$ cat config.mk
export PLATFORM = asap7
export DESIGN_NAME = mips_multicycle_ctrl_flat
export DESIGN_NICKNAME = d
export VERILOG_FILES = /design/src/rtl/mips_multicycle_ctrl_if.sv /design/src/rtl/mips_multicycle_ctrl.sv /design/src/flat_wrapper.sv
export SDC_FILE = /design/constraint.sdc
export NUM_CORES = 1
export LEC_CHECK = 0
export BUFFER_PORTS_ARGS = -buffer_cell BUFx2_ASAP7_75t_R
export CORE_AREA = 1 1 5.1 5.3
export CORNER = TC
export CTS_CLUSTER_DIAMETER = 50
export CTS_CLUSTER_SIZE = 16
export DETAILED_ROUTE_END_ITERATION = 8
export DIE_AREA = 0 0 6.1 6.3
export GPL_TIMING_DRIVEN = 0
export PLACE_DENSITY_LB_ADDON = 0.1
export SLEW_MARGIN = 20
export SYNTH_ARGS = -nofsm -noshare
export SYNTH_HDL_FRONTEND = slang
export SYNTH_SLANG_ARGS = --single-unit
$ cat constraint.sdc
# times in ps, capacitances in fF
create_clock -name clk -period 260 [get_ports clk]
set_input_delay 52 -clock clk [delete_from_list [all_inputs] [get_ports clk]]
set_output_delay 52 -clock clk [all_outputs]
set_load 10 [all_outputs]
$ cat src/rtl/mips_multicycle_ctrl_if.sv
// Control bundle between the multicycle MIPS main controller and its datapath.
// The controller (master) reads OpCode and drives State plus all control strobes.
interface mips_multicycle_ctrl_if;
  logic [5:0] OpCode;
  logic [2:0] State;
  logic       RegDst;
  logic       Branch;
  logic       MemRead;
  logic       MemtoReg;
  logic [1:0] ALUOp;
  logic       MemWrite;
  logic       ALUSrc;
  logic       RegWrite;
  logic       Jump;
  logic       PCWrite;
  logic       IRWrite;

  modport master (
    input  OpCode,
    output State, RegDst, Branch, MemRead, MemtoReg, ALUOp,
           MemWrite, ALUSrc, RegWrite, Jump, PCWrite, IRWrite
  );

  modport slave (
    output OpCode,
    input  State, RegDst, Branch, MemRead, MemtoReg, ALUOp,
           MemWrite, ALUSrc, RegWrite, Jump, PCWrite, IRWrite
  );
endinterface

$ cat src/rtl/mips_multicycle_ctrl.sv
// Multicycle MIPS main control: five-state instruction FSM plus opcode decode.
// Only the state is registered; every strobe is combinational from OpCode/State.
module mips_multicycle_ctrl (
  input logic                    clk,
  input logic                    reset,
  mips_multicycle_ctrl_if.master bus
);
  typedef enum logic [2:0] {
    S_FETCH     = 3'd0,
    S_DECODE    = 3'd1,
    S_EXECUTE   = 3'd2,
    S_MEMORY    = 3'd3,
    S_WRITEBACK = 3'd4
  } state_t;

  localparam logic [5:0] OP_RTYPE = 6'b000000;
  localparam logic [5:0] OP_LW    = 6'b100011;
  localparam logic [5:0] OP_SW    = 6'b101011;
  localparam logic [5:0] OP_BEQ   = 6'b000100;
  localparam logic [5:0] OP_ADDI  = 6'b001000;
  localparam logic [5:0] OP_J     = 6'b000010;

  state_t state_q, state_d;

  logic       dec_reg_dst, dec_branch, dec_mem_read, dec_mem_to_reg;
  logic       dec_mem_write, dec_alu_src, dec_reg_write, dec_jump;
  logic [1:0] dec_alu_op;
  logic       dec_en, pc_write, ir_write;

  always_comb begin
    dec_reg_dst    = 1'b0;
    dec_branch     = 1'b0;
    dec_mem_read   = 1'b0;
    dec_mem_to_reg = 1'b0;
    dec_mem_write  = 1'b0;
    dec_alu_src    = 1'b0;
    dec_reg_write  = 1'b0;
    dec_jump       = 1'b0;
    dec_alu_op     = 2'b00;
    case (bus.OpCode)
      OP_RTYPE: begin
        dec_reg_dst   = 1'b1;
        dec_reg_write = 1'b1;
        dec_alu_op    = 2'b10;
      end
      OP_LW: begin
        dec_alu_src    = 1'b1;
        dec_mem_read   = 1'b1;
        dec_mem_to_reg = 1'b1;
        dec_reg_write  = 1'b1;
      end
      OP_SW: begin
        dec_alu_src   = 1'b1;
        dec_mem_write = 1'b1;
      end
      OP_BEQ: begin
        dec_branch = 1'b1;
        dec_alu_op = 2'b01;
      end
      OP_ADDI: begin
        dec_alu_src   = 1'b1;
        dec_reg_write = 1'b1;
      end
      OP_J:    dec_jump = 1'b1;
      default: ;
    endcase
  end

  // PCWrite fires in whichever state turns out to be the instruction's last.
  always_comb begin
    state_d  = S_FETCH;
    dec_en   = 1'b0;
    pc_write = 1'b0;
    ir_write = 1'b0;
    case (state_q)
      S_FETCH: begin
        ir_write = 1'b1;
        state_d  = S_DECODE;
      end
      S_DECODE: begin
        dec_en  = 1'b1;
        state_d = S_EXECUTE;
      end
      S_EXECUTE: begin
        dec_en = 1'b1;
        if (dec_mem_read || dec_mem_write) begin
          state_d = S_MEMORY;
        end else if (dec_reg_write) begin
          state_d = S_WRITEBACK;
        end else begin
          pc_write = 1'b1;
        end
      end
      S_MEMORY: begin
        dec_en = 1'b1;
        if (dec_reg_write) begin
          state_d = S_WRITEBACK;
        end else begin
          pc_write = 1'b1;
        end
      end
      S_WRITEBACK: begin
        dec_en   = 1'b1;
        pc_write = 1'b1;
      end
      default: state_d = S_FETCH;
    endcase
    if (reset) begin
      dec_en   = 1'b0;
      pc_write = 1'b0;
      ir_write = 1'b0;
    end
  end

  always_ff @(posedge clk) begin
    if (reset) begin
      state_q <= S_FETCH;
    end else begin
      state_q <= state_d;
    end
  end

  assign bus.State    = state_q;
  assign bus.RegDst   = dec_en & dec_reg_dst;
  assign bus.Branch   = dec_en & dec_branch;
  assign bus.MemRead  = dec_en & dec_mem_read;
  assign bus.MemtoReg = dec_en & dec_mem_to_reg;
  assign bus.ALUOp    = dec_en ? dec_alu_op : 2'b00;
  assign bus.MemWrite = dec_en & dec_mem_write;
  assign bus.ALUSrc   = dec_en & dec_alu_src;
  assign bus.RegWrite = dec_en & dec_reg_write;
  assign bus.Jump     = dec_en & dec_jump;
  assign bus.PCWrite  = pc_write;
  assign bus.IRWrite  = ir_write;
endmodule

$ cat src/flat_wrapper.sv
// flat-port wrapper written by rule: the top's interface ports become plain ports
module mips_multicycle_ctrl_flat 
  (clk, reset, bus_OpCode, bus_State, bus_RegDst, bus_Branch, bus_MemRead, bus_MemtoReg, bus_ALUOp, bus_MemWrite, bus_ALUSrc, bus_RegWrite, bus_Jump, bus_PCWrite, bus_IRWrite);
  mips_multicycle_ctrl_if bus_i ();
  input logic clk;
  input logic reset;
  input wire logic [$bits(bus_i.OpCode)-1:0] bus_OpCode;
  output wire logic [$bits(bus_i.State)-1:0] bus_State;
  output wire logic [$bits(bus_i.RegDst)-1:0] bus_RegDst;
  output wire logic [$bits(bus_i.Branch)-1:0] bus_Branch;
  output wire logic [$bits(bus_i.MemRead)-1:0] bus_MemRead;
  output wire logic [$bits(bus_i.MemtoReg)-1:0] bus_MemtoReg;
  output wire logic [$bits(bus_i.ALUOp)-1:0] bus_ALUOp;
  output wire logic [$bits(bus_i.MemWrite)-1:0] bus_MemWrite;
  output wire logic [$bits(bus_i.ALUSrc)-1:0] bus_ALUSrc;
  output wire logic [$bits(bus_i.RegWrite)-1:0] bus_RegWrite;
  output wire logic [$bits(bus_i.Jump)-1:0] bus_Jump;
  output wire logic [$bits(bus_i.PCWrite)-1:0] bus_PCWrite;
  output wire logic [$bits(bus_i.IRWrite)-1:0] bus_IRWrite;
  assign bus_i.OpCode = bus_OpCode;
  assign bus_State = bus_i.State;
  assign bus_RegDst = bus_i.RegDst;
  assign bus_Branch = bus_i.Branch;
  assign bus_MemRead = bus_i.MemRead;
  assign bus_MemtoReg = bus_i.MemtoReg;
  assign bus_ALUOp = bus_i.ALUOp;
  assign bus_MemWrite = bus_i.MemWrite;
  assign bus_ALUSrc = bus_i.ALUSrc;
  assign bus_RegWrite = bus_i.RegWrite;
  assign bus_Jump = bus_i.Jump;
  assign bus_PCWrite = bus_i.PCWrite;
  assign bus_IRWrite = bus_i.IRWrite;
  mips_multicycle_ctrl u_core (.clk(clk), .reset(reset), .bus(bus_i));
endmodule
* After elaboration in Yosys (flattened, before gate mapping)
Cells that the tools add are included.
** Operators by class
- Reduce and logical (&&, ||, !) cells :: 6
- Divide/modulo/power cells :: 0
- Order comparisons :: 0
- Bitwise logic cells :: 7
- Mux-type cells :: 20
- $mul :: 0
- Shift-type cells :: 0
- Add/sub/neg operators :: 0
- Equal/unequal tests :: 9
** Operators by type and width (count)
- 2-to-1 mux 1 bit :: 14
- == test 6 bit, second input constant :: 2
- one-hot mux 3 bit (4 select lines) :: 1
- AND 1 bit :: 7
- == test 3 x 2 -> 1 bit, second input constant :: 2
- == test 6 x 2 -> 1 bit, second input constant :: 1
- == test 6 x 3 -> 1 bit, second input constant :: 1
- == test 6 x 4 -> 1 bit, second input constant :: 1
- zero test 6 bit :: 1
- 2-to-1 mux 3 bit :: 2
- OR reduction 3 bit :: 2
- one-hot mux 2 bit (2 select lines) :: 1
- OR reduction 4 bit :: 1
- == test 3 x 1 -> 1 bit, second input constant :: 1
- == test 3 bit, second input constant :: 1
- zero test 3 bit :: 1
- one-hot mux 1 bit (3 select lines) :: 1
- 2-to-1 mux 2 bit :: 1
- logical OR 1 bit :: 1
** Storage, ports and cells
- Memories kept :: 0
- Memory bits (writable) :: 0
- ROM bits :: 0
- Latch bits :: 0
- Logic and storage cells :: 43
- Register bits :: 3
- Input bits :: 8

* Depth between registers and ports, before layout
Gate-level depths: netlist of the first run.
- Word-level depth :: 7
- Gate-level depth with buffers :: 5
- Mapped depth without buffers :: 4

* Worst setup path before layout of the first run
No wires, ideal clock.
- Kind :: reg2out
- From :: register u_core.state_q[2] (netlist: u_core.bus.State[2])
- To :: output bus_MemtoReg
- Required time :: 208.0 ps
- Arrival time :: 271.7 ps
- Buffers on the path :: 1
- Cell stages (with the launch flop) :: 6
- Path slack :: -63.7 ps
- Cell sequence :: DFFHQNx1 -> INVx2 -> OR2x2 -> AOI21x1 -> AND3x1 -> BUFx2
** On the way
- Longest elaborated chain between the ends :: 5
** RTL lines
- start, declared :: RTL line mips_multicycle_ctrl.sv:23 : state_t state_q, state_d;
- start signal, assigned :: RTL line mips_multicycle_ctrl.sv:119 : state_q <= state_d;
- == test 3 x 1 -> 1 bit, or another cell as far along :: RTL line mips_multicycle_ctrl.sv:75 : case (state_q)
- OR reduction 4 bit (no line) *
- 2-to-1 mux 1 bit * :: RTL line mips_multicycle_ctrl.sv:75
- 2-to-1 mux 1 bit * :: RTL line mips_multicycle_ctrl.sv:108 : if (reset) begin
- AND 1 bit *
- end, declared :: RTL line flat_wrapper.sv:12 : output wire logic [$bits(bus_i.MemtoReg)-1:0] bus_MemtoReg;
Mark *: on every way between the ends. The rest lies on a longest branch, timed or not.

* Final worst setup path of the first run
- From :: register u_core.state_q[0] (netlist: u_core.bus.State[0])
- To :: output bus_ALUOp[0]
** On the way
- Longest elaborated chain between the ends :: 5
** RTL lines
- == test 3 x 1 -> 1 bit, or another cell as far along :: RTL line mips_multicycle_ctrl.sv:75
- OR reduction 4 bit (no line) *
- 2-to-1 mux 1 bit * :: RTL line mips_multicycle_ctrl.sv:75
- 2-to-1 mux 1 bit * :: RTL line mips_multicycle_ctrl.sv:108
- 2-to-1 mux 2 bit * :: RTL line mips_multicycle_ctrl.sv:128 : assign bus.ALUOp = dec_en ? dec_alu_op : 2'b00;
- end, declared :: RTL line flat_wrapper.sv:13 : output wire logic [$bits(bus_i.ALUOp)-1:0] bus_ALUOp;
Marked as above.

==> results of run 1 <==
kinds of logic after synthesis:
kind of cell	count (synthesis)
DFF	3
buffers and inverters	12
and+or+nand+nor	25
AOI/OAI and AO/OA	7
report_power, final:
group	internal, mW	total (mW)	switching (mW)	leakage (nW)
sequential	0.0148	0.0154	0.000536	0.672
combinational	0.0102	0.0246	0.0143	10.9
clock	0.0153	0.0221	0.00674	0.273
total	0.0404	0.0620	0.0216	11.8
final cells by class:
cell class	count	area, um2	area share
repair buffers	26	2.93	0.320
clock buffers	4	0.292	0.0318
inverters	9	0.423	0.0462
well taps	30	0.875	0.0955
plain buffers	3	0.379	0.0414
flip-flops and latches	3	0.875	0.0955
multi-input cells	32	3.38	0.369
layer usage:
layer  vias up  GRT usage
M1         219          -
M2         228     0.0734
M3          29     0.0700
M4          12     0.0218
M5           0     0.0294
M6           0          0
M7           -          0
path summary, 6_finish.rpt:
path	from	end	slack, ps	cells after the start
max	u_core.bus.State[0]	bus_ALUOp[0]	-37	6
min	reset	u_core.bus.State[1]	72	4
max reg2reg	u_core.bus.State[1]	u_core.bus.State[1]	91	5
min reg2reg	u_core.bus.State[2]	u_core.bus.State[1]	88	2
Yosys cell counts, drive strengths merged:
cell type	number	area (um2)
DFFHQN	3	0.875
OR3	1	0.0875
OR2	1	0.0875
AOI21	1	0.117
AND5	1	0.292
OAI22	1	0.146
AO21	1	0.0875
BUF	3	0.219
AND3	6	0.525
AND4	4	0.423
NAND2	2	0.175
OA211	1	0.117
OR4	1	0.102
NOR2	3	0.262
AND2	6	0.583
OA21	2	0.204
INV	9	0.408
AO32	1	0.117
tightest hold or removal path: stages:
cell    delay, ps
BUFx2          18
INVx1          10
AND2x2         21
OA21x2         17
timing repair:
action / 4_1_cts / 5_1_grt
endpoints found under the setup margin: 11 / 11
gates cloned: 0 / 0
resized for setup: 34 / 0
pin swaps: 4 / 3
setup buffers: 4 / 0
==> metrics.cfg, run 1 <==
[timing]
hold-worst-slack_ps=72.0
fin_crit_sh=1.14
slew_violations=0
slew_headroom=0.842
max_clock_freq_mhz=3360
setup_viol=10
setup_slack_ps=-37.4
skew_ps=1.36
hold_viol=0
tightest_slew_ps=50.7
tns_ps=-263
rsz0062_at_grt=true
fin_crit_ps=297

[die]
die_y_um=6.30
coreArea_um2=16.4
die_w_um=6.10
start_util=0.294
dieArea_um2=38.4
core.rowCount=15
pin_count=23

[logic_synthesis]
syn_nets=55
synth_seq_area_share=0.181
ys_types=21
yosys_warnings=1
synth_comb_area_leader=simple AND/OR/NAND/NOR gates
synth_cells=47
synth-compound-area-share=0.163
synth_xor_area_frac=0
synthAdderAreaFrac=0
synth_simple_gate_area_frac=0.526
avgSynthCellArea_um2=0.103
syn_area_um2=4.83
ys_ff_latch=3

[critical_path]
crit_family=simple AND/OR/NAND/NOR gates
critPathBufInv=2
cp_max_fo=6
critPathKind=register to output port
path_cells=AND2x4 > OR2x2 > AOI21x1 > AND4x2 > BUFx6f > BUFx12f
arrival_ps=245
endpoint_kind=output port
setup.worst_path.start_class=register
slowest_stage=DFFHQNx1
critPathMaxStageDelay_ps=54
cp.required_ps=208

[detailed_routing]
m2Wirelength_um=39
drc=0
first_pass_iters=2
wl_m3_um=49
antenna_left=0
drt-initial-drc-count=10
wl_m4_um=14
vias=488
wire_per_inst_um=1.04
top_layer_used=M5
wl_um=111
vias_per_cell=4.56

[power_and_ir_drop]
report.power.total_uw=62.0
ir_worst_vdd_mv=2.30
p_leak_nw=11.8
p_per_area_nw_per_um2=6770

[placement]
port_buffers=22
dpl_cell_area_um2=7.52
dpl.cell_count=99
hpwlAfterDp_um=94.4
gp_congestion=0.469
pre_cts_ws_ps=-39.2

[global_routing]
grt_max_degree=8
grt_pass1_vias=534
grtUsageTotal=0.0392
grt_pass1_wl_um=195
grt-ovfl-total=0

[status]
violations=negative setup slack
status=finished, violations left

[clock_tree]
cts_tree=built
cts.sinks=3
insertion_delay_ps=34
htree_levels=1
cts_hold_buf=0
cts_root_buf=BUFx2
clock_path_buffers=2
clk_pin_slew_ps=10
cts_made_buffers=3

[min_path]
worstHoldPathType=input port to register

[cells_and_area]
utilization=0.558
layout_commonest_cell=BUFx2
area_growth_pct=89.7
fin_cells=107
largest_reg_flops=3
fill_cells=103
n_antenna_cell=0
design_area_um2=9.16
mostFrequentLayoutCells=15 x BUFx2, 10 x BUFx6f, 8 x INVx1
fin_nets=86
drive_gt1_frac=0.649

[flow_run]
maxCapViolations=0

(Power assumes the default switching activity.)
==> run 2: changes to the inputs <==
Clock period 260 ps to 370 ps, I/O delays scaled along.
==> run 2 against run 1 <==
- the run now ends clean
- sequential power is 29% lower
- wire length down 1.8%
- final area shrank 16%
- sequential share of layout area is 1.8 points higher
- clock power down 28%
- critical path depth unchanged
- clock-buffer cell count unchanged
- critical endpoint is now bus_ALUOp[1]
- die area is the same
- setup slack improved by 51 ps
- combinational power is 37% lower
==> metrics.cfg, run 2 (synthesis gave the netlist of run 1 again) <==
[timing]
setup_slack_ps=14.1
rsz0062_at_grt=false
hold-worst-slack_ps=80.5
fin_crit_ps=356
slew_violations=0
tns_ps=0
fin_crit_sh=0.962
slew_headroom=0.834
hold_viol=0
tightest_slew_ps=53.0
setup_viol=0
skew_ps=1.30
max_clock_freq_mhz=2810

[global_routing]
grt_pass1_wl_um=179
use_m2=0.0724
grt-ovfl-total=0
m4_usage=0.0413
grt.busiest_layer=M2
grt_max_degree=8
grt_pass1_vias=482
grt_util_m3=0.0570
grtUsageTotal=0.0367

[cells_and_area]
layout_commonest_cell=BUFx2
area_growth_pct=59.2
n_antenna_cell=0
largest_reg_flops=3
utilization=0.468
fin_nets=83
drive_gt1_frac=0.581
mostFrequentLayoutCells=29 x BUFx2, 8 x INVx1, 6 x AND3x1
fill_cells=114

[die]
coreArea_um2=16.4
core.rowCount=15
die_w_um=6.10
dieArea_um2=38.4
start_util=0.294
pin_count=23
die_y_um=6.30

[status]
status=finished, final reports clean

[power_and_ir_drop]
p_per_area_nw_per_um2=5530
ir_worst_vdd_mv=1.66
report.power.total_uw=42.5
p_leak_nw=7.05

[detailed_routing]
m2Wirelength_um=43
wire_per_inst_um=1.05
wl_m4_um=16
vias=487
first_pass_iters=2
wl_um=109
drc=0
vias_per_cell=4.68
antenna_left=0
drt-initial-drc-count=13
wl_m3_um=42

[critical_path]
endpoint_kind=output port
slowest_stage=DFFHQNx1
arrival_ps=282
cp_max_fo=7
critPathMaxStageDelay_ps=64
r2r_cells=3
path_cells=AND2x4 > OR2x2 > AOI21x1 > AND5x2 > BUFx2 > BUFx2
critPathKind=register to output port
cp.required_ps=296
setup.worst_path.start_class=register
cp_num_cells=6
cp_common_cell=BUFx2
crit_family=simple AND/OR/NAND/NOR gates
critPathBufInv=2

[clock_tree]
cts_tree=built
cts_resized=0
insertion_delay_ps=34
cts_hold_buf=0
clk_pin_slew_ps=10
cts_root_buf=BUFx2
cts_made_buffers=3
htree_levels=1
clock_path_buffers=2
cts.sinks=3

[placement]
gp_congestion=0.496
hpwlAfterDp_um=94
pre_cts_ws_ps=44.2
port_buffers=22

[flow_run]
maxCapViolations=0

[min_path]
worstHoldPathType=register to register
hold_depth=2

-- run 2: routing by layer --
layer | up-vias | part of all wire
M1 | 213 | -
M2 | 234 | 0.39
M3 | 29 | 0.39
M4 | 11 | 0.15
M5 | 0 | 0.055
M6 | 0 | 0
M7 | - | 0
-- run 2: metrics by stage --
| stage | instances | instance area, um2 |
|---|---|---|
| after detailed placement | 99 | 7.30 |
| after global routing | 104 | 7.68 |
| after global placement | 99 | 7.30 |
| after floorplan | 47 | 4.83 |
| final | 104 | 7.68 |
| after CTS | 103 | 7.60 |
-- run 2: repair_timing --
| item | 4_1_cts | 5_1_grt |
|---|---|---|
| setup buffers | 0 | 1 |
| endpoints found under the hold margin | 0 | 0 |
| endpoints found under the setup margin | 0 | 1 |
-- run 2: layout make-up --
class,count,area [um2],share of cell area
buffer,3,0.219,0.0285
clock buffer,4,0.292,0.0380
sequential,3,0.875,0.114
timing repair buffer,23,1.69,0.220
inverter,9,0.408,0.0531
tap,30,0.875,0.114
multi-input combinational,32,3.32,0.433
-- run 2: path summary, 6_finish.rpt --
check	start	endpoint	slack (ps)
worst min-delay path	u_core.bus.State[1]	u_core.bus.State[2]	80
worst max-delay path	u_core.bus.State[1]	bus_ALUOp[1]	14
worst min register to register	u_core.bus.State[1]	u_core.bus.State[2]	80
worst max register to register	u_core.bus.State[1]	u_core.bus.State[1]	222
-- run 2: power breakdown --
part	switching [mW]	internal, mW
logic	0.00964	0.00587
registers	0.000550	0.0104
clock network	0.00523	0.0108
-- run 2: tightest hold or removal path, cell delays in order (launching register included) --
cell,delay (ps)
DFFHQNx1,59
INVx1,16
AND4x1,18
==> run 3: changes to the inputs <==
Settings changed: RECOVER_POWER set to 100.
==> run 3 against run 2 <==
- first-iteration DRC count down 31%
- critical path depth unchanged
- clock-buffer cell count unchanged
- non-clock buffer count unchanged
- setup slack worse by 0.056 ps
- fmax about the same
- flip-flop and latch count unchanged
- sequential share of layout area about the same
- largest power group unchanged
==> metrics.cfg, run 3 (synthesis gave the netlist of run 1 again) <==
[status]
status=finished, final reports clean

[detailed_routing]
wl_um=109
first_pass_iters=2
vias_per_cell=4.68
antenna_left=0
drt-initial-drc-count=9
drc=0
wl_m4_um=16
wl_m3_um=42
vias=487
wire_per_inst_um=1.05
m2Wirelength_um=43

[power_and_ir_drop]
p_seq_frac=0.259
p_switching_uw=15.4
p_per_area_nw_per_um2=5530
clkPwrFrac=0.378
combPwrFrac=0.364
netSwitchingFraction=0.364
p_leak_nw=6.96
p_int_uw=26.9
report.power.total_uw=42.3
ir_worst_vdd_mv=1.64

[critical_path]
arrival_ps=282
critPathKind=register to output port
timing.rr.start=u_core.bus.State[0]
cp_max_fo=7
timing.rr.end=u_core.bus.State[1]
cp.required_ps=296
setup.worst_path.start_class=register
cp_common_cell=BUFx2
critPathBufInv=2
slowest_stage=DFFHQNx1
endpoint_kind=output port
path_cells=AND2x4 > OR2x2 > AOI21x1 > AND5x2 > BUFx2 > BUFx2
cp_num_cells=6
regToRegSetupSlack_ps=220
crit_family=simple AND/OR/NAND/NOR gates
r2r_cells=4
critPathMaxStageDelay_ps=64

[global_routing]
grt.busiest_layer=M2
grtUsageTotal=0.0367
m4_usage=0.0413
grt_pass1_wl_um=179
grt_util_m3=0.0570
use_m2=0.0724
grt-ovfl-total=0
grt_max_degree=8
grt_pass1_vias=482

[cells_and_area]
mostFrequentLayoutCells=30 x BUFx2, 9 x INVx1, 6 x AND3x1
fin_nets=83
drive_gt1_frac=0.568
fin_cells=104
largest_reg_flops=3
area_growth_pct=58.6
utilization=0.467
n_antenna_cell=0
layout_commonest_cell=BUFx2

[die]
core.rowCount=15
die_w_um=6.10
die_y_um=6.30
start_util=0.294
dieArea_um2=38.4
pin_count=23
coreArea_um2=16.4

[clock_tree]
cts.sinks=3
insertion_delay_ps=34
clock_path_buffers=2
cts_resized=0
htree_levels=1
clk_pin_slew_ps=10
cts_tree=built
cts_root_buf=BUFx2
cts_hold_buf=0
cts_made_buffers=3

[timing]
max_clock_freq_mhz=2810
slew_headroom=0.834
fin_crit_sh=0.962
setup_viol=0
skew_ps=1.30
hold-worst-slack_ps=80.5
slew_violations=0
tns_ps=0
rsz0062_at_grt=false
tightest_slew_ps=53.0
hold_viol=0
fin_crit_ps=356

[placement]
hpwlAfterDp_um=94
port_buffers=22
gp_congestion=0.496
dpl.cell_count=99

[min_path]
worstHoldStart=u_core.bus.State[1]
hold_path_end=u_core.bus.State[2]
hold_depth=2
worstHoldPathType=register to register

[flow_run]
maxCapViolations=0

## run 3: changes by cell type in the layout (fill, tap and decap cells not counted)
cell / before / now
BUFx2: 29 / 30
BUFx3: 1 / 0
INVx1: 8 / 9
INVx2: 1 / 0
## run 3: routing by layer
layer,up-vias,part of all wire
M1,213,-
M2,234,0.39
M3,29,0.39
M4,11,0.15
M5,0,0.055
M6,0,0
M7,-,0
## run 3: tightest hold or removal path: cells and delay by family, from the launching register on
kind / cells / cell delay, ps
buffers and inverters: 1 / 16
DFF: 1 / 59
and+or+nand+nor: 1 / 18
## run 3: power by group through the flow
stage	combinational (mW)	clock [mW]	sequential, mW
2_1_floorplan	0.0107	0	0.0114
3_3_place_gp	0.0148	0	0.0116
3_5_place_dp	0.0148	0	0.0116
4_1_cts	0.0148	0.0162	0.0114
5_1_grt	0.0160	0.0170	0.0110
6_report	0.0154	0.0160	0.0109
## run 3: area by class of cell
class / instances / area, um2
fill: 116 / 8.75
buffer: 3 / 0.219
multi-input combinational: 32 / 3.32
timing repair buffer: 23 / 1.68
inverter: 9 / 0.394
sequential: 3 / 0.875
tap: 30 / 0.875
clock buffer: 4 / 0.292
## run 3: what timing repair did
action	4_1_cts	5_1_grt
setup buffers	0	1
endpoints found under the setup margin	0	1
endpoints found under the hold margin	0	0
## run 3: per-stage QoR
step | setup slack, ps | area, um2
floorplan | 24.3 | 4.83
global placement | 43.2 | 7.30
detailed placement | 44.2 | 7.30
CTS | 5.61 | 7.60
global route | 5.35 | 7.65
finish | 14.0 | 7.65
## run 3: worst max path at each step
stage	from	endpoint	slack, ps
finish	u_core.bus.State[1]	bus_ALUOp[1]	14
global route	u_core.bus.State[1]	bus_ALUOp[1]	5
CTS	u_core.bus.State[0]	bus_ALUOp[1]	6
detailed placement	u_core.bus.State[0]	bus_ALUOp[1]	44
global placement	u_core.bus.State[0]	bus_ALUOp[1]	43
floorplan	u_core.bus.State[2]	bus_MemtoReg	24
